==> src/rtl/fetch_pkg.sv <==
// Shared definitions for the instruction-fetch stage: mnemonic codes, RI field layout
// and the fetch FSM state encoding.
package fetch_pkg;

    localparam logic [1:0] MNM_LDR   = 2'b00;
    localparam logic [1:0] MNM_LOGIC = 2'b01;
    localparam logic [1:0] MNM_ADD   = 2'b10;
    localparam logic [1:0] MNM_SUB   = 2'b11;

    localparam int unsigned MNM_HI = 7;
    localparam int unsigned MNM_LO = 6;
    localparam int unsigned RD_HI  = 5;
    localparam int unsigned RD_LO  = 4;
    localparam int unsigned IMM_HI = 3;
    localparam int unsigned IMM_LO = 0;

    typedef enum logic [1:0] {
        StIdle,
        StFetch,
        StHoldPc,
        StHoldRi
    } fetch_state_e;

endpackage

==> src/rtl/fetch_if.sv <==
// Control-FSM handshake, instruction-memory bus and decoded-field outputs of the fetch stage.
// The fetch unit connects through the master modport; the environment uses slave.
interface fetch_if #(
    parameter int unsigned ADDR_W  = 4,
    parameter int unsigned INSTR_W = 8
);
    logic               ena_pc;
    logic               ena_ri;
    logic               pc_ack;
    logic               ri_ack;
    logic               mem_req;
    logic [ADDR_W-1:0]  mem_addr;
    logic [INSTR_W-1:0] mem_data;
    logic               mem_valid;
    logic [1:0]         mnm_out;
    logic [1:0]         rd_out;
    logic [3:0]         imm_out;
    logic [ADDR_W-1:0]  pc_out;

    modport master (
        input  ena_pc, ena_ri, mem_data, mem_valid,
        output pc_ack, ri_ack, mem_req, mem_addr, mnm_out, rd_out, imm_out, pc_out
    );

    modport slave (
        output ena_pc, ena_ri, mem_data, mem_valid,
        input  pc_ack, ri_ack, mem_req, mem_addr, mnm_out, rd_out, imm_out, pc_out
    );
endinterface

==> src/rtl/instr_decode.sv <==
// Purely combinational split of an 8-bit instruction into mnemonic, register and immediate.
// Shared with the datapath so both sides agree on the field layout.
module instr_decode
    import fetch_pkg::*;
(
    input  logic [7:0] instr_i,
    output logic [1:0] mnm_o,
    output logic [1:0] rd_o,
    output logic [3:0] imm_o
);

    assign mnm_o = instr_i[MNM_HI:MNM_LO];
    assign rd_o  = instr_i[RD_HI:RD_LO];
    assign imm_o = instr_i[IMM_HI:IMM_LO];

endmodule

==> src/rtl/fetch_unit.sv <==
// Instruction-fetch stage: owns PC and RI, serves ena_pc/ena_ri with one-cycle acks and
// reads instructions over a req/valid memory handshake.
module fetch_unit
    import fetch_pkg::*;
#(
    parameter int unsigned       ADDR_W  = 4,
    parameter int unsigned       INSTR_W = 8,
    parameter logic [ADDR_W-1:0] RST_PC  = '0
) (
    input logic    clk,
    input logic    rst,
    fetch_if.master bus
);

    fetch_state_e       state_q, state_d;
    logic [ADDR_W-1:0]  pc_q, pc_d;
    logic [INSTR_W-1:0] ri_q, ri_d;
    logic               pc_ack_q, pc_ack_d;
    logic               ri_ack_q, ri_ack_d;
    logic               mem_req_q, mem_req_d;

    always_comb begin
        state_d   = state_q;
        pc_d      = pc_q;
        ri_d      = ri_q;
        pc_ack_d  = 1'b0;
        ri_ack_d  = 1'b0;
        mem_req_d = mem_req_q;
        case (state_q)
            StIdle: begin
                // A fetch request takes priority; PC stays put in that case.
                if (bus.ena_ri) begin
                    state_d   = StFetch;
                    mem_req_d = 1'b1;
                end else if (bus.ena_pc) begin
                    pc_d     = pc_q + ADDR_W'(1);
                    pc_ack_d = 1'b1;
                    state_d  = StHoldPc;
                end
            end
            StFetch: begin
                if (bus.mem_valid) begin
                    ri_d      = bus.mem_data;
                    ri_ack_d  = 1'b1;
                    mem_req_d = 1'b0;
                    state_d   = StHoldRi;
                end
            end
            // Wait for the acked enable to drop so it cannot re-trigger.
            StHoldPc: if (!bus.ena_pc) state_d = StIdle;
            StHoldRi: if (!bus.ena_ri) state_d = StIdle;
            default:  state_d = StIdle;
        endcase
    end

    always_ff @(posedge clk or negedge rst) begin
        if (!rst) begin
            state_q   <= StIdle;
            pc_q      <= RST_PC;
            ri_q      <= '0;
            pc_ack_q  <= 1'b0;
            ri_ack_q  <= 1'b0;
            mem_req_q <= 1'b0;
        end else begin
            state_q   <= state_d;
            pc_q      <= pc_d;
            ri_q      <= ri_d;
            pc_ack_q  <= pc_ack_d;
            ri_ack_q  <= ri_ack_d;
            mem_req_q <= mem_req_d;
        end
    end

    instr_decode u_instr_decode (
        .instr_i (ri_q),
        .mnm_o   (bus.mnm_out),
        .rd_o    (bus.rd_out),
        .imm_o   (bus.imm_out)
    );

    assign bus.pc_ack   = pc_ack_q;
    assign bus.ri_ack   = ri_ack_q;
    assign bus.mem_req  = mem_req_q;
    assign bus.mem_addr = pc_q;
    assign bus.pc_out   = pc_q;

endmodule

==> src/flat_wrapper.sv <==
// flat-port wrapper written by rule: the top's interface ports become plain ports
module fetch_unit_flat import fetch_pkg::*;
#(
    parameter int unsigned       ADDR_W  = 4,
    parameter int unsigned       INSTR_W = 8,
    parameter logic [ADDR_W-1:0] RST_PC  = '0
)
  (clk, rst, bus_ena_pc, bus_ena_ri, bus_mem_data, bus_mem_valid, bus_pc_ack, bus_ri_ack, bus_mem_req, bus_mem_addr, bus_mnm_out, bus_rd_out, bus_imm_out, bus_pc_out);
  fetch_if #(.ADDR_W(ADDR_W), .INSTR_W(INSTR_W)) bus_i ();
  input logic clk;
  input logic rst;
  input wire logic [$bits(bus_i.ena_pc)-1:0] bus_ena_pc;
  input wire logic [$bits(bus_i.ena_ri)-1:0] bus_ena_ri;
  input wire logic [$bits(bus_i.mem_data)-1:0] bus_mem_data;
  input wire logic [$bits(bus_i.mem_valid)-1:0] bus_mem_valid;
  output wire logic [$bits(bus_i.pc_ack)-1:0] bus_pc_ack;
  output wire logic [$bits(bus_i.ri_ack)-1:0] bus_ri_ack;
  output wire logic [$bits(bus_i.mem_req)-1:0] bus_mem_req;
  output wire logic [$bits(bus_i.mem_addr)-1:0] bus_mem_addr;
  output wire logic [$bits(bus_i.mnm_out)-1:0] bus_mnm_out;
  output wire logic [$bits(bus_i.rd_out)-1:0] bus_rd_out;
  output wire logic [$bits(bus_i.imm_out)-1:0] bus_imm_out;
  output wire logic [$bits(bus_i.pc_out)-1:0] bus_pc_out;
  assign bus_i.ena_pc = bus_ena_pc;
  assign bus_i.ena_ri = bus_ena_ri;
  assign bus_i.mem_data = bus_mem_data;
  assign bus_i.mem_valid = bus_mem_valid;
  assign bus_pc_ack = bus_i.pc_ack;
  assign bus_ri_ack = bus_i.ri_ack;
  assign bus_mem_req = bus_i.mem_req;
  assign bus_mem_addr = bus_i.mem_addr;
  assign bus_mnm_out = bus_i.mnm_out;
  assign bus_rd_out = bus_i.rd_out;
  assign bus_imm_out = bus_i.imm_out;
  assign bus_pc_out = bus_i.pc_out;
  fetch_unit #(.ADDR_W(ADDR_W), .INSTR_W(INSTR_W), .RST_PC(RST_PC)) u_core (.clk(clk), .rst(rst), .bus(bus_i));
endmodule
==> config.mk <==
export PLATFORM = ihp-sg13g2
export DESIGN_NAME = fetch_unit_flat
export DESIGN_NICKNAME = d
export VERILOG_FILES = /design/src/rtl/fetch_pkg.sv /design/src/rtl/fetch_if.sv /design/src/rtl/instr_decode.sv /design/src/rtl/fetch_unit.sv /design/src/flat_wrapper.sv
export SDC_FILE = /design/constraint.sdc
export NUM_CORES = 1
export LEC_CHECK = 0
export BUFFER_PORTS_ARGS = -buffer_cell sg13g2_buf_2
export CAP_MARGIN = 20
export CORE_MARGIN = 20
export CORE_UTILIZATION = 30
export DETAILED_ROUTE_END_ITERATION = 10
export PLACE_DENSITY = 0.58
export SETUP_SLACK_MARGIN = 0.5
export SLEW_MARGIN = 20
export SYNTH_ARGS = -nofsm -noshare
export SYNTH_HDL_FRONTEND = slang
export SYNTH_HIERARCHICAL = 1
export SYNTH_SLANG_ARGS = --single-unit
==> constraint.sdc <==
create_clock -name clk -period 0.8 [get_ports clk]
set_input_delay 0 -clock clk [delete_from_list [all_inputs] [get_ports clk]]
set_output_delay 0 -clock clk [all_outputs]
set_load 0.05 [all_outputs]
* Yosys cells after proc, flatten, opt, wreduce, memory -nomap -nowiden *
Cells that the tools add are included.

storage, ports and cells
  word-level logic and storage cells = 36
  memory bits (read-only) = 0
  bits of input ports = 13
  register bits after elaboration = 17
  output and inout port bits = 19
  memories kept = 0
  latch bits = 0
  memory bits (writable) = 0

operators by class
  shifts and indexed selects = 0
  divide/modulo/power cells = 0
  reductions and logical operators = 6
  muxes and demuxes = 14
  equal/unequal tests = 8
  multipliers = 0
  add/subtract/negate cells = 1
  magnitude comparators = 0
  bitwise gates (word level) = 1

operators with widths
  kind                                            number
  2-to-1 mux 2 bit                                5
  != test 2 bit (second input constant)           4
  one-hot mux 2 bit (4 select lines)              1
  2-to-1 mux 1 bit                                7
  AND reduction 3 bit                             2
  adder 4 x 1 -> 4 bit (second input constant)    1
  == test 2 bit (second input constant)           2
  AND reduction 4 bit                             1
  != test 3 bit (second input constant)           1
  == test 2 x 1 -> 1 bit (second input constant)  1
  zero test 2 bit                                 1
  one-hot mux 1 bit (2 select lines)              1
  AND reduction 2 bit                             1
  nonzero test 2 bit                              1
  inverter 1 bit                                  1

* Longest topological paths before layout *
Gate-level depths: netlist (run 1).

  word-level depth = 3
  depth in mapped cells = 4
  gate-level depth less buffers = 3

* Cells and area by module *
Netlist (run 1), hierarchy kept.

modules (own cells, without submodules)
  module        area each (um^2)  seq. area each (um^2)  cells each  instances
  fetch_unit    1282.8            832.8                  56          1
  instr_decode  58.1              0.0                    8           1

* Least setup slack after synthesis (run 1) *
Ideal clock, no wire load.

  path type = reg2reg
  start point = reg u_core.pc_q[0] (netlist: u_core/bus.mem_addr[0])
  end point = reg u_core.pc_q[3] (netlist: u_core/bus.mem_addr[3])
  path buffers = 0
  period minus slack after synthesis = 0.850 ns
  arrival time = 0.720 ns
  required time = 0.670 ns
  slack = -0.050 ns
  stages on the path, launching flop included = 4
  cell sequence = dfrbpq_1 > and2_1 > nand4_1 > xnor2_1

between the ends
  cells in the longest elaborated chain, start to end = 1

ends and longest elaborated chain
  what                    line              RTL
  start, declared         fetch_unit.sv:16  logic [ADDR_W-1:0] pc_q, pc_d;
  start signal, assigned  fetch_unit.sv:66  pc_q <= pc_d;
  adder 4 x 1 -> 4 bit    fetch_unit.sv:36  pc_d = pc_q + ADDR_W'(1);

No other way between the ends.
A chain may end at the register's enable or synchronous reset.

* Worst setup path in the final report (run 1) *
  start point = reg u_core.state_q[1]
  end point = reg u_core.ri_q[1]

between the ends
  cells in the longest elaborated chain, start to end = 2

ends and longest elaborated chain
  what                           line              RTL
  start, declared                fetch_unit.sv:15  fetch_state_e state_q, state_d;
  start signal, assigned         fetch_unit.sv:58  state_q <= StIdle;
  start signal, assigned         fetch_unit.sv:65  state_q <= state_d;
  == test 2 x 1 -> 1 bit         fetch_unit.sv:29  case (state_q)
  AND reduction 2 bit (no line)  n/a
  end signal, assigned           fetch_unit.sv:67  ri_q <= ri_d;
  end, declared                  fetch_unit.sv:17  logic [INSTR_W-1:0] ri_q, ri_d;

No other way between the ends.

==> metrics.txt, run 1 <==
# TYPE chip_impl_metric gauge
chip_impl_metric{name="seqCellArea",unit="sq um"} 860
chip_impl_info{name="synth_comb_area_leader",value="multiplexers"} 1
chip_impl_metric{name="design_power_total",unit="W"} 0.00486
chip_impl_metric{name="layout.filler_cells",unit=""} 221
chip_impl_metric{name="syn_inst",unit=""} 64
chip_impl_metric{name="first_iter_violations",unit=""} 16
chip_impl_metric{name="power.ir.vdd_worst",unit="mV"} 9.68
chip_impl_metric{name="htree_levels",unit=""} 2
chip_impl_info{name="cts_tree",value="done"} 1
chip_impl_metric{name="number_of_sinks_handled_by_clock_tree_synthesis",unit=""} 17
chip_impl_metric{name="wire_length_of_the_first_global_routing_pass",unit="microns"} 4220
chip_impl_metric{name="hold_violations",unit=""} 0
chip_impl_metric{name="yosysUniqueCellTypes",unit=""} 17
chip_impl_metric{name="grt_antenna_before_repair",unit=""} 0
chip_impl_metric{name="final_min_period_over_clock_period",unit="%"} 86.9
chip_impl_info{name="yosys_most_used_dff",value="sg13g2_dfrbpq_1"} 1
chip_impl_metric{name="first_global_vias",unit=""} 615
chip_impl_metric{name="timing.critical_path.required",unit="ps"} 870
chip_impl_metric{name="detailed_place_hpwl",unit="microns"} 2060
chip_impl_info{name="yosys.cell_count.top_type",value="sg13g2_dfrbpq_1"} 1
chip_impl_metric{name="io_pins",unit=""} 32
chip_impl_metric{name="timing.max_slew.rel_slack",unit="%"} 94.0
chip_impl_metric{name="cp_max_fo",unit=""} 8
chip_impl_info{name="grt_setup_unrepaired",value="true"} 1
chip_impl_metric{name="detail_route_metal4_wl",unit="microns"} 0
chip_impl_metric{name="io_buffer_count",unit=""} 31
chip_impl_metric{name="yosys_register_bits",unit=""} 17
chip_impl_metric{name="die_width",unit="microns"} 107
chip_impl_metric{name="detailroute.via_count",unit=""} 567
chip_impl_info{name="timing.critical_path.from_type",value="flop"} 1
chip_impl_metric{name="syn_nets",unit=""} 77
chip_impl_metric{name="syn_area",unit="sq um"} 1340
chip_impl_info{name="status",value="finished, final reports clean"} 1
chip_impl_metric{name="core-area",unit="sq um"} 4010
chip_impl_metric{name="finalMaxSlewViolations",unit=""} 0
chip_impl_info{name="worst-setup-path-type",value="reg2reg"} 1
chip_impl_metric{name="fanout_violations",unit=""} 0
chip_impl_metric{name="clock_skew",unit="ps"} 4.09
chip_impl_metric{name="synthDominantCellAreaShare",unit="%"} 62.1
chip_impl_metric{name="ant_diodes",unit=""} 0
chip_impl_metric{name="floorplan.die_area",unit="sq um"} 11400
chip_impl_metric{name="antenna_violating_nets_post_route",unit=""} 0
chip_impl_metric{name="yosys.area_share.xor_xnor",unit="%"} 4.33
chip_impl_metric{name="tap_cells",unit=""} 0
chip_impl_metric{name="yosysSeqAreaShare",unit="%"} 62.1
chip_impl_metric{name="areaGrowthSynthToFinish",unit="%"} 65.4
chip_impl_metric{name="synth.yosys.warnings",unit=""} 5
chip_impl_metric{name="cts_made_buffers",unit=""} 5
chip_impl_metric{name="drt_wl_total",unit="microns"} 2940
chip_impl_metric{name="global_route.overflow_total",unit=""} 0
chip_impl_metric{name="share_of_synthesized_area_spent_on_multiplexers",unit="%"} 10.8
chip_impl_metric{name="multi_input_area",unit="sq um"} 396
chip_impl_metric{name="post-route-min-period",unit="ps"} 695
chip_impl_metric{name="setup_viol",unit=""} 0
chip_impl_metric{name="worst-slew-pin-transition",unit="ps"} 151
chip_impl_metric{name="cap_viol_max_count",unit=""} 0
chip_impl_metric{name="max_freq",unit="MHz"} 1440
chip_impl_metric{name="dp_worst_setup_slack",unit="ps"} 71.1
chip_impl_metric{name="fin_tns_setup",unit="ps"} 0
chip_impl_metric{name="share_of_final_layout_standard_cells_stronger_than_drive_strength_1",unit="%"} 57.4
chip_impl_metric{name="initial_core_util",unit="%"} 33.5
chip_impl_metric{name="worst_slack",unit="ps"} 105
chip_impl_metric{name="maximum_number_of_pins_on_one_net_before_global_route_repair",unit=""} 9
chip_impl_metric{name="power_per_cell_area",unit="nW/um^2"} 2190
chip_impl_metric{name="critical_path_arrival",unit="ps"} 770
chip_impl_metric{name="clkSlewWorstSetupHoldPaths",unit="ps"} 60
chip_impl_metric{name="std_cell_rows",unit=""} 16
chip_impl_metric{name="metal2_length",unit="microns"} 1690
chip_impl_metric{name="leakagePower",unit="nW"} 135
chip_impl_info{name="synth.area.top_cells",value="sg13g2_dfrbpq_1 62%, sg13g2_mux2_1 11%, sg13g2_buf_1 6.5%"} 1
chip_impl_info{name="hold_path.class",value="in2reg"} 1
chip_impl_metric{name="drc",unit=""} 0
chip_impl_metric{name="final_net_count",unit=""} 127
chip_impl_metric{name="postSynthAreaPerCell",unit="sq um"} 21.0
chip_impl_metric{name="place_congestion",unit=""} 0.519
chip_impl_metric{name="worst_skew_pair.late_latency",unit="ps"} 190
chip_impl_metric{name="wire_per_inst",unit="microns"} 25.6
chip_impl_info{name="clock-root-buffer",value="sg13g2_buf_2"} 1
chip_impl_metric{name="synth_compound_gate_area_share",unit="%"} 2.71
chip_impl_metric{name="wl_metal3",unit="microns"} 1250
chip_impl_metric{name="drt-vias-per-instance",unit=""} 4.93
chip_impl_metric{name="first_pass_iters",unit=""} 3
chip_impl_info{name="synthTopCellsByCount",value="17 x sg13g2_dfrbpq_1, 12 x sg13g2_buf_1, 8 x sg13g2_mux2_1"} 1
chip_impl_metric{name="track_usage",unit="%"} 3.71
chip_impl_metric{name="finish.utilization",unit="%"} 55.3
chip_impl_info{name="synth_largest_area_cell",value="sg13g2_dfrbpq_1"} 1
chip_impl_metric{name="vertical_die_dimension",unit="microns"} 107
chip_impl_info{name="maxUsedRoutingLayer",value="Metal3"} 1
chip_impl_metric{name="clock_tree.buffer_depth",unit=""} 2
chip_impl_info{name="endpoint_class_of_the_critical_path",value="flop"} 1
chip_impl_metric{name="post_synth_and_or_nand_nor_area_fraction",unit="%"} 10.1
-- kinds of logic (layout without fill, tap and decap cells) --
family                    after synthesis  in the layout
DFF                                    17             17
buffers and inverters                  17             68
and+or+nand+nor                        14             14
muxes                                   8              8
AOI/OAI and AO/OA                       4              4
xor gates and xnor gates                4              4
-- worst max-delay path, stage by stage (launching register included) --
cell and delay (ps):
sg13g2_dfrbpq_2 210, sg13g2_nor2b_2 70, sg13g2_nand2_2 70, sg13g2_buf_8 100
sg13g2_mux2_1 130
-- per-stage QoR --
stage	hold WS [ps]	instances	cell area, sq um
floorplan	84.2	64	1400
global placement	194	85	1570
detailed placement	195	85	1570
CTS	-4.10	106	2130
global route	-26.7	115	2220
finish	0.732	115	2220
-- power breakdown --
| group | total [W] | switching, W | internal, W |
|---|---|---|---|
| registers | 0.00197 | 0.000227 | 0.00174 |
| logic | 0.00257 | 0.00114 | 0.00143 |
| clock network | 0.000329 | 0.000194 | 0.000135 |
-- final timing paths --
check                                            start                      to  cells past startpoint  slack [ps]
worst min-delay path                   bus_mem_data[4]          u_core/ri_q[4]                      2         0.7
worst max register to register       u_core/state_q[1]          u_core/ri_q[1]                      4         100
min in group asynchronous                          rst  u_core/bus.mem_addr[2]                      1          30
worst max-delay path                 u_core/state_q[1]          u_core/ri_q[1]                      4         100
worst min register to register  u_core/bus.mem_addr[2]  u_core/bus.mem_addr[2]                      1         330
max in group asynchronous                          rst       u_core/bus.pc_ack                      2         550
-- placed cells by master (no fill, tap or decap), drive strengths merged --
cell type and n:
buf 61, dfrbpq 17, mux2 8, inv 7, nand3 4, xnor2 4, a21oi 3, nand2 3
nor2b 2, nor2 1, or2 1, and2 1, nand4 1, nand2b 1, o21ai 1
-- layout make-up --
type	instances	share of cell area, %
multi-input combinational	30	17.8
inverter	4	1.31
clock inverter	3	0.736
timing repair buffer	56	39.3
clock buffer	5	2.05
sequential	17	38.8
-- routing by layer --
layer	track usage (%)	vias up
Metal5	0	-
Metal4	0	0
Metal3	5.78	0
Metal2	9.53	258
Metal1	-	309
-- timing repair --
action / CTS / global route
setup endpoints to repair: 36 / 36
setup buffers: 13 / 9
gates resized for setup: 54 / 3
pin swaps: 3 / 1
endpoints found under the hold margin: 4 / 9
-- registers in the layout (all words and copies together), names as in the netlist --
signal,flops
u_core/ri_q,8
u_core/bus.mem_addr,4
u_core/state_q,2
u_core/bus.mem_req,1
u_core/bus.pc_ack,1
u_core/bus.ri_ack,1
Power figures use the tool's default switching activity.
==> inputs of run 2 (changes only) <==
--- a/config.mk
+++ b/config.mk
@@ -10,6 +10,7 @@
 export CORE_MARGIN = 20
 export CORE_UTILIZATION = 30
 export DETAILED_ROUTE_END_ITERATION = 10
+export HOLD_SLACK_MARGIN = 0.15
 export PLACE_DENSITY = 0.58
 export SETUP_SLACK_MARGIN = 0.5
 export SLEW_MARGIN = 20
==> constraint.sdc (replaced) <==
create_clock -name clk -period 0.81 [get_ports clk]
set_input_delay 0 -clock clk [delete_from_list [all_inputs] [get_ports clk]]
set_output_delay 0 -clock clk [all_outputs]
set_load 0.05 [all_outputs]
==> run 2 against run 1 <==
Clock skew is 2.3 ps higher. Largest cell class is now registers. Critical endpoint is now u_core/ri_q[5]. Highest routed layer is now Metal4. Hold slack better by 2.9 ps. Final cell count is 0.87% lower.
==> metrics.txt, run 2 (same netlist as run 1, synthesis figures left out) <==
# TYPE chip_impl_metric gauge
chip_impl_metric{name="pwr-share-seq",unit="%"} 40.5
chip_impl_metric{name="timing.critical_path.required",unit="ps"} 880
chip_impl_metric{name="core-area",unit="sq um"} 4010
chip_impl_metric{name="hold_violations",unit=""} 0
chip_impl_metric{name="power_per_cell_area",unit="nW/um^2"} 2180
chip_impl_metric{name="wire_length_of_the_first_global_routing_pass",unit="microns"} 4230
chip_impl_metric{name="comb_power_share",unit="%"} 52.7
chip_impl_metric{name="antenna_violating_nets_post_route",unit=""} 0
chip_impl_metric{name="p_sw_share",unit="%"} 32.3
chip_impl_metric{name="drc",unit=""} 0
chip_impl_metric{name="first_iter_violations",unit=""} 15
chip_impl_metric{name="cts_made_buffers",unit=""} 5
chip_impl_metric{name="wire_per_inst",unit="microns"} 25.7
chip_impl_metric{name="first_global_vias",unit=""} 611
chip_impl_metric{name="detailroute.via_count",unit=""} 553
chip_impl_info{name="most_common_cell_after_layout_fill_and_taps_aside",value="sg13g2_buf_2"} 1
chip_impl_metric{name="power.net_switching",unit="W"} 0.00155
chip_impl_metric{name="fin_tns_setup",unit="ps"} 0
chip_impl_info{name="timing.critical_path.from_type",value="flop"} 1
chip_impl_metric{name="use_metal4",unit="%"} 0
chip_impl_metric{name="design_power_total",unit="W"} 0.00479
chip_impl_info{name="grt_setup_unrepaired",value="true"} 1
chip_impl_metric{name="clock_tree.buffer_depth",unit=""} 2
chip_impl_info{name="final_cell_mix",value="22 x sg13g2_buf_2, 19 x sg13g2_buf_8, 16 x sg13g2_dfrbpq_2, 16 x sg13g2_buf_1, 8 x sg13g2_mux2_1"} 1
chip_impl_info{name="global_route.peak_usage_layer",value="Metal2"} 1
chip_impl_metric{name="seqCellArea",unit="sq um"} 862
chip_impl_metric{name="final_cell_area",unit="sq um"} 2200
chip_impl_metric{name="placedInstanceArea",unit="sq um"} 1570
chip_impl_metric{name="final_net_count",unit=""} 126
chip_impl_metric{name="internal_power",unit="W"} 0.00324
chip_impl_metric{name="std_cell_rows",unit=""} 16
chip_impl_metric{name="cp_max_fo",unit=""} 7
chip_impl_info{name="hold_path.class",value="in2async"} 1
chip_impl_metric{name="timing.max_slew.rel_slack",unit="%"} 91.8
chip_impl_info{name="largest_register",value="u_core/ri_q"} 1
chip_impl_metric{name="post-route-min-period",unit="ps"} 701
chip_impl_info{name="status",value="finished, final reports clean"} 1
chip_impl_metric{name="initial_core_util",unit="%"} 33.5
chip_impl_info{name="endpoint_class_of_the_critical_path",value="flop"} 1
chip_impl_metric{name="htree_levels",unit=""} 2
chip_impl_metric{name="share_of_final_layout_standard_cells_stronger_than_drive_strength_1",unit="%"} 61.4
chip_impl_metric{name="first_pass_iters",unit=""} 4
chip_impl_metric{name="power.ir.vdd_worst",unit="mV"} 12.8
chip_impl_metric{name="cap_viol_max_count",unit=""} 0
chip_impl_metric{name="clock_skew",unit="ps"} 6.43
chip_impl_metric{name="tap_cells",unit=""} 0
chip_impl_metric{name="global_route.overflow_total",unit=""} 0
chip_impl_metric{name="floorplan.die_area",unit="sq um"} 11400
chip_impl_metric{name="finalMaxSlewViolations",unit=""} 0
chip_impl_info{name="clock-root-buffer",value="sg13g2_buf_2"} 1
chip_impl_metric{name="final_min_period_over_clock_period",unit="%"} 86.5
chip_impl_info{name="worst-setup-path-type",value="reg2reg"} 1
chip_impl_metric{name="leakagePower",unit="nW"} 138
chip_impl_metric{name="ant_diodes",unit=""} 0
chip_impl_metric{name="clkSlewWorstSetupHoldPaths",unit="ps"} 60
chip_impl_info{name="cts_tree",value="done"} 1
chip_impl_metric{name="drt_wl_total",unit="microns"} 2930
chip_impl_metric{name="track_usage",unit="%"} 3.78
chip_impl_metric{name="place_congestion",unit=""} 0.509
chip_impl_metric{name="io_buffer_count",unit=""} 31
chip_impl_metric{name="max_freq",unit="MHz"} 1430
chip_impl_metric{name="number_of_flip_flops_under_the_largest_register_name",unit=""} 8
chip_impl_metric{name="worst_skew_pair.late_latency",unit="ps"} 190
chip_impl_metric{name="layout.filler_cells",unit=""} 216
chip_impl_metric{name="areaGrowthSynthToFinish",unit="%"} 64.3
chip_impl_metric{name="die_width",unit="microns"} 107
chip_impl_metric{name="worst-slew-pin-transition",unit="ps"} 206
chip_impl_metric{name="number_of_sinks_handled_by_clock_tree_synthesis",unit=""} 17
chip_impl_metric{name="maximum_number_of_pins_on_one_net_before_global_route_repair",unit=""} 9
chip_impl_metric{name="clock_power_share",unit="%"} 6.8
chip_impl_metric{name="use_metal3",unit="%"} 6.17
chip_impl_metric{name="grt_metal2_usage",unit="%"} 9.36
chip_impl_metric{name="vertical_die_dimension",unit="microns"} 107
chip_impl_metric{name="drt-vias-per-instance",unit=""} 4.85
chip_impl_metric{name="io_pins",unit=""} 32
chip_impl_metric{name="fanout_violations",unit=""} 0
chip_impl_metric{name="multi_input_area",unit="sq um"} 396
chip_impl_metric{name="grt_antenna_before_repair",unit=""} 0
chip_impl_metric{name="critical_path_arrival",unit="ps"} 770
chip_impl_metric{name="setup_viol",unit=""} 0
chip_impl_metric{name="detailed_place_hpwl",unit="microns"} 2010
## run 2: changes by cell type in the layout (fill, tap and decap cells not counted), sizes merged
cell  delta
buf      -1
## run 2: stage by stage
| step | utilization, % | hold slack [ps] | instances | setup slack, ps |
|---|---|---|---|---|
| final | 55.0 | 3.68 | 114 | 109 |
| after global routing | 55.0 | -16.1 | 114 | 63.3 |
| after CTS | 53.4 | -3.07 | 107 | 122 |
| after detailed placement | 39.3 | 195 | 85 | 79.0 |
| after global placement | 39.3 | 196 | 85 | 103 |
| after floorplan | - | 84.2 | 64 | 73.1 |
## run 2: layout make-up
type	count	share of cell area, %
Sequential cell	17	39.1
Timing Repair Buffer	55	38.8
Multi-Input combinational cell	30	18.0
Clock buffer	5	2.06
Inverter	4	1.32
Clock inverter	3	0.741
## run 2: per-layer routing
layer	vias to the layer above	wire length, microns
Metal1	309	-
Metal2	242	1700
Metal3	2	1230
Metal4	0	5
Metal5	-	0
## run 2: critical path, cell delays in order (launching register included)
cell,delay [ps]
sg13g2_dfrbpq_2,210
sg13g2_nor2b_2,70
sg13g2_nand2_2,70
sg13g2_buf_8,100
sg13g2_mux2_1,140
## run 2: timing repair
item,4_1_cts,5_1_grt
gates resized for setup,53,6
pin swaps,3,3
hold endpoints to repair,18,18
setup endpoints to repair,36,36
gates cloned,0,0
setup buffers,14,7
## run 2: path summary, 6_finish.rpt
path	slack, ps	depth (start not counted)	from	endpoint
worst max-delay path	110	4	u_core/state_q[1]	u_core/ri_q[5]
worst min-delay path	4	1	rst	u_core/bus.mem_addr[2]
worst max register to register	110	4	u_core/state_q[1]	u_core/ri_q[5]
worst min register to register	330	1	u_core/bus.mem_addr[2]	u_core/bus.mem_addr[2]
max in group asynchronous	540	2	rst	u_core/ri_q[3]
min in group clk	0	2	bus_mem_data[0]	u_core/ri_q[0]
## run 2: power by group through the flow
stage / Clock [W] / Combinational, W / Sequential (W)
6_report: 0.000326 / 0.00253 / 0.00194
5_1_grt: 0.000366 / 0.00265 / 0.00197
4_1_cts: 0.000331 / 0.00243 / 0.00194
3_5_place_dp: 0 / 0.00145 / 0.00189
3_3_place_gp: 0 / 0.00144 / 0.00188
2_1_floorplan: 0 / 0.00101 / 0.00206
==> inputs of run 3 (changes only) <==
--- a/config.mk
+++ b/config.mk
@@ -11,7 +11,9 @@
 export CORE_UTILIZATION = 30
 export DETAILED_ROUTE_END_ITERATION = 10
 export HOLD_SLACK_MARGIN = 0.15
+export MAX_ROUTING_LAYER = Metal4
 export PLACE_DENSITY = 0.58
+export RECOVER_POWER = 50
 export SETUP_SLACK_MARGIN = 0.5
 export SLEW_MARGIN = 20
 export SYNTH_ARGS = -nofsm -noshare
==> run 3 against run 2 <==
Routed wire length hardly changed. Setup slack got worse by 1.9 ps. Critical path depth did not move. Global-route usage grew 1.5 points. Largest cell class unchanged. Register-to-register slack hardly changed. Utilization is 1.2 points lower. Count of clock-buffer cells in the layout stayed put. Cell area is 2.2% lower. Sequential power down 2%. Non-clock buffer count stayed put. Via count shrank 0.18%. Maximum frequency down 0.27%.
==> metrics.txt, run 3 (same netlist as run 1, synthesis figures left out) <==
# TYPE chip_impl_metric gauge
chip_impl_info{name="crit_path_cell_trace",value="nor2b_2 -> nand2_2 -> buf_8 -> mux2_1"} 1
chip_impl_metric{name="tap_cells",unit=""} 0
chip_impl_metric{name="number_of_sinks_handled_by_clock_tree_synthesis",unit=""} 17
chip_impl_metric{name="clock_tree.buffer_depth",unit=""} 2
chip_impl_metric{name="drt-vias-per-instance",unit=""} 4.84
chip_impl_metric{name="power.ir.vdd_worst",unit="mV"} 11.5
chip_impl_metric{name="cts_made_buffers",unit=""} 5
chip_impl_info{name="cts_tree",value="done"} 1
chip_impl_metric{name="first_pass_iters",unit=""} 3
chip_impl_metric{name="areaGrowthSynthToFinish",unit="%"} 60.6
chip_impl_metric{name="worst_hold_slack",unit="ps"} 2.92
chip_impl_metric{name="cp_max_fo",unit=""} 7
chip_impl_metric{name="max_freq",unit="MHz"} 1420
chip_impl_metric{name="wire_per_inst",unit="microns"} 25.7
chip_impl_metric{name="worst_skew_pair.late_latency",unit="ps"} 190
chip_impl_metric{name="leakagePower",unit="nW"} 138
chip_impl_metric{name="final_min_period_over_clock_period",unit="%"} 86.8
chip_impl_info{name="timing.critical_path.from_type",value="flop"} 1
chip_impl_metric{name="hold_violations",unit=""} 0
chip_impl_metric{name="floorplan.die_area",unit="sq um"} 11400
chip_impl_info{name="status",value="finished, final reports clean"} 1
chip_impl_info{name="worst-setup-path-type",value="reg2reg"} 1
chip_impl_metric{name="vertical_die_dimension",unit="microns"} 107
chip_impl_metric{name="track_usage",unit="%"} 5.28
chip_impl_metric{name="drc",unit=""} 0
chip_impl_metric{name="slowest_delay",unit="ps"} 210
chip_impl_info{name="timing.critical_path.slowest_stage_cell",value="sg13g2_dfrbpq_2"} 1
chip_impl_metric{name="wire_length_of_the_first_global_routing_pass",unit="microns"} 4260
chip_impl_info{name="kind_of_cell_with_the_highest_combined_delay_on_the_critical_path",value="flip-flops"} 1
chip_impl_metric{name="global_route.overflow_total",unit=""} 0
chip_impl_metric{name="initial_core_util",unit="%"} 33.5
chip_impl_metric{name="finalMaxSlewViolations",unit=""} 0
chip_impl_metric{name="clkSlewWorstSetupHoldPaths",unit="ps"} 60
chip_impl_metric{name="layout.filler_cells",unit=""} 224
chip_impl_info{name="clock-root-buffer",value="sg13g2_buf_2"} 1
chip_impl_metric{name="power_per_cell_area",unit="nW/um^2"} 2190
chip_impl_metric{name="share_of_final_layout_standard_cells_stronger_than_drive_strength_1",unit="%"} 51.8
chip_impl_metric{name="maximum_number_of_pins_on_one_net_before_global_route_repair",unit=""} 9
chip_impl_metric{name="core-area",unit="sq um"} 4010
chip_impl_metric{name="worst-slew-pin-transition",unit="ps"} 224
chip_impl_info{name="largest_register",value="u_core/ri_q"} 1
chip_impl_metric{name="first_global_vias",unit=""} 617
chip_impl_metric{name="first_iter_violations",unit=""} 16
chip_impl_metric{name="cap_viol_max_count",unit=""} 0
chip_impl_metric{name="fin_tns_setup",unit="ps"} 0
chip_impl_info{name="hold_path.class",value="in2reg"} 1
chip_impl_info{name="endpoint_class_of_the_critical_path",value="flop"} 1
chip_impl_metric{name="std_cell_rows",unit=""} 16
chip_impl_metric{name="number_of_flip_flops_under_the_largest_register_name",unit=""} 8
chip_impl_metric{name="detailroute.via_count",unit=""} 552
chip_impl_metric{name="ant_diodes",unit=""} 0
chip_impl_metric{name="final_net_count",unit=""} 126
chip_impl_metric{name="die_width",unit="microns"} 107
chip_impl_metric{name="clock_skew",unit="ps"} 6.54
chip_impl_metric{name="fanout_violations",unit=""} 0
chip_impl_metric{name="setup_viol",unit=""} 0
chip_impl_info{name="grt_setup_unrepaired",value="true"} 1
chip_impl_metric{name="io_pins",unit=""} 32
chip_impl_metric{name="io_buffer_count",unit=""} 31
chip_impl_metric{name="antenna_violating_nets_post_route",unit=""} 0
chip_impl_metric{name="post-route-min-period",unit="ps"} 703
chip_impl_metric{name="place_congestion",unit=""} 0.630
chip_impl_info{name="final_cell_mix",value="20 x sg13g2_buf_2, 20 x sg13g2_buf_1, 17 x sg13g2_buf_8"} 1
chip_impl_metric{name="grt_antenna_before_repair",unit=""} 0
chip_impl_metric{name="drt_wl_total",unit="microns"} 2930
chip_impl_metric{name="htree_levels",unit=""} 2
chip_impl_metric{name="timing.critical_path.required",unit="ps"} 880
chip_impl_metric{name="timing.max_slew.rel_slack",unit="%"} 91.1
chip_impl_metric{name="detailed_place_hpwl",unit="microns"} 2010
chip_impl_metric{name="timing.critical_path.buf_inv",unit=""} 1
chip_impl_metric{name="critical_path_arrival",unit="ps"} 770
## run 3: cell types whose count changed in the layout (fill, tap and decap cells not counted)
cell and delta:
sg13g2_buf_8 -2, sg13g2_buf_2 -2, sg13g2_dfrbpq_2 -7, sg13g2_dfrbpq_1 +7, sg13g2_buf_1 +4
## run 3: per-stage QoR
step / power [W] / std cells / setup slack [ps] / area [sq um] / util (%)
2_1_floorplan: 0.00307 / 64 / 73.1 / 1400 / -
3_3_place_gp: 0.00332 / 85 / 103 / 1570 / 39.3
3_5_place_dp: 0.00334 / 85 / 79.0 / 1570 / 39.3
4_1_cts: 0.00471 / 107 / 122 / 2140 / 53.4
5_1_grt: 0.00491 / 114 / 63.3 / 2150 / 53.8
6_report: 0.00472 / 114 / 107 / 2150 / 53.8
## run 3: timing repair
item | CTS | global route
pin swaps | 3 | 3
endpoints found under the setup margin | 36 | 36
endpoints found under the hold margin | 18 | 18
setup buffers | 14 | 7
gates resized for setup | 53 | 6
## run 3: worst paths after layout
| path | end | cells after the start | slack [ps] | start |
|---|---|---|---|---|
| hold reg to reg | u_core/bus.mem_addr[2] | 1 | 330 | u_core/bus.mem_addr[2] |
| setup / recovery | u_core/ri_q[5] | 4 | 110 | u_core/state_q[1] |
| hold / removal | u_core/ri_q[0] | 2 | 3 | bus_mem_data[0] |
| min in group asynchronous | u_core/bus.mem_addr[2] | 1 | 30 | rst |
| setup reg to reg | u_core/ri_q[5] | 4 | 110 | u_core/state_q[1] |
| max in group asynchronous | u_core/ri_q[1] | 2 | 480 | rst |
## run 3: power breakdown
group	internal, W	total, W	switching (W)
clock network	0.000134	0.000326	0.000193
registers	0.00169	0.00190	0.000218
logic	0.00135	0.00249	0.00114
## run 3: metal layers
metal	GRT usage, %	routed length, microns	part of all wire (%)	vias up
Metal5	-	0	0	-
Metal4	0	5	0.17	0
Metal3	6.17	1230	42	2
Metal2	9.36	1700	58	242
Metal1	-	-	-	308
## run 3: layout make-up
cell class	instances	area [sq um]	area share, %
flip-flops and latches	17	849	39.4
multi-input cells	30	396	18.4
clock buffers	5	45.4	2.11
clock inverters	3	16.3	0.758
repair buffers	55	818	38.0
inverters	4	29.0	1.35
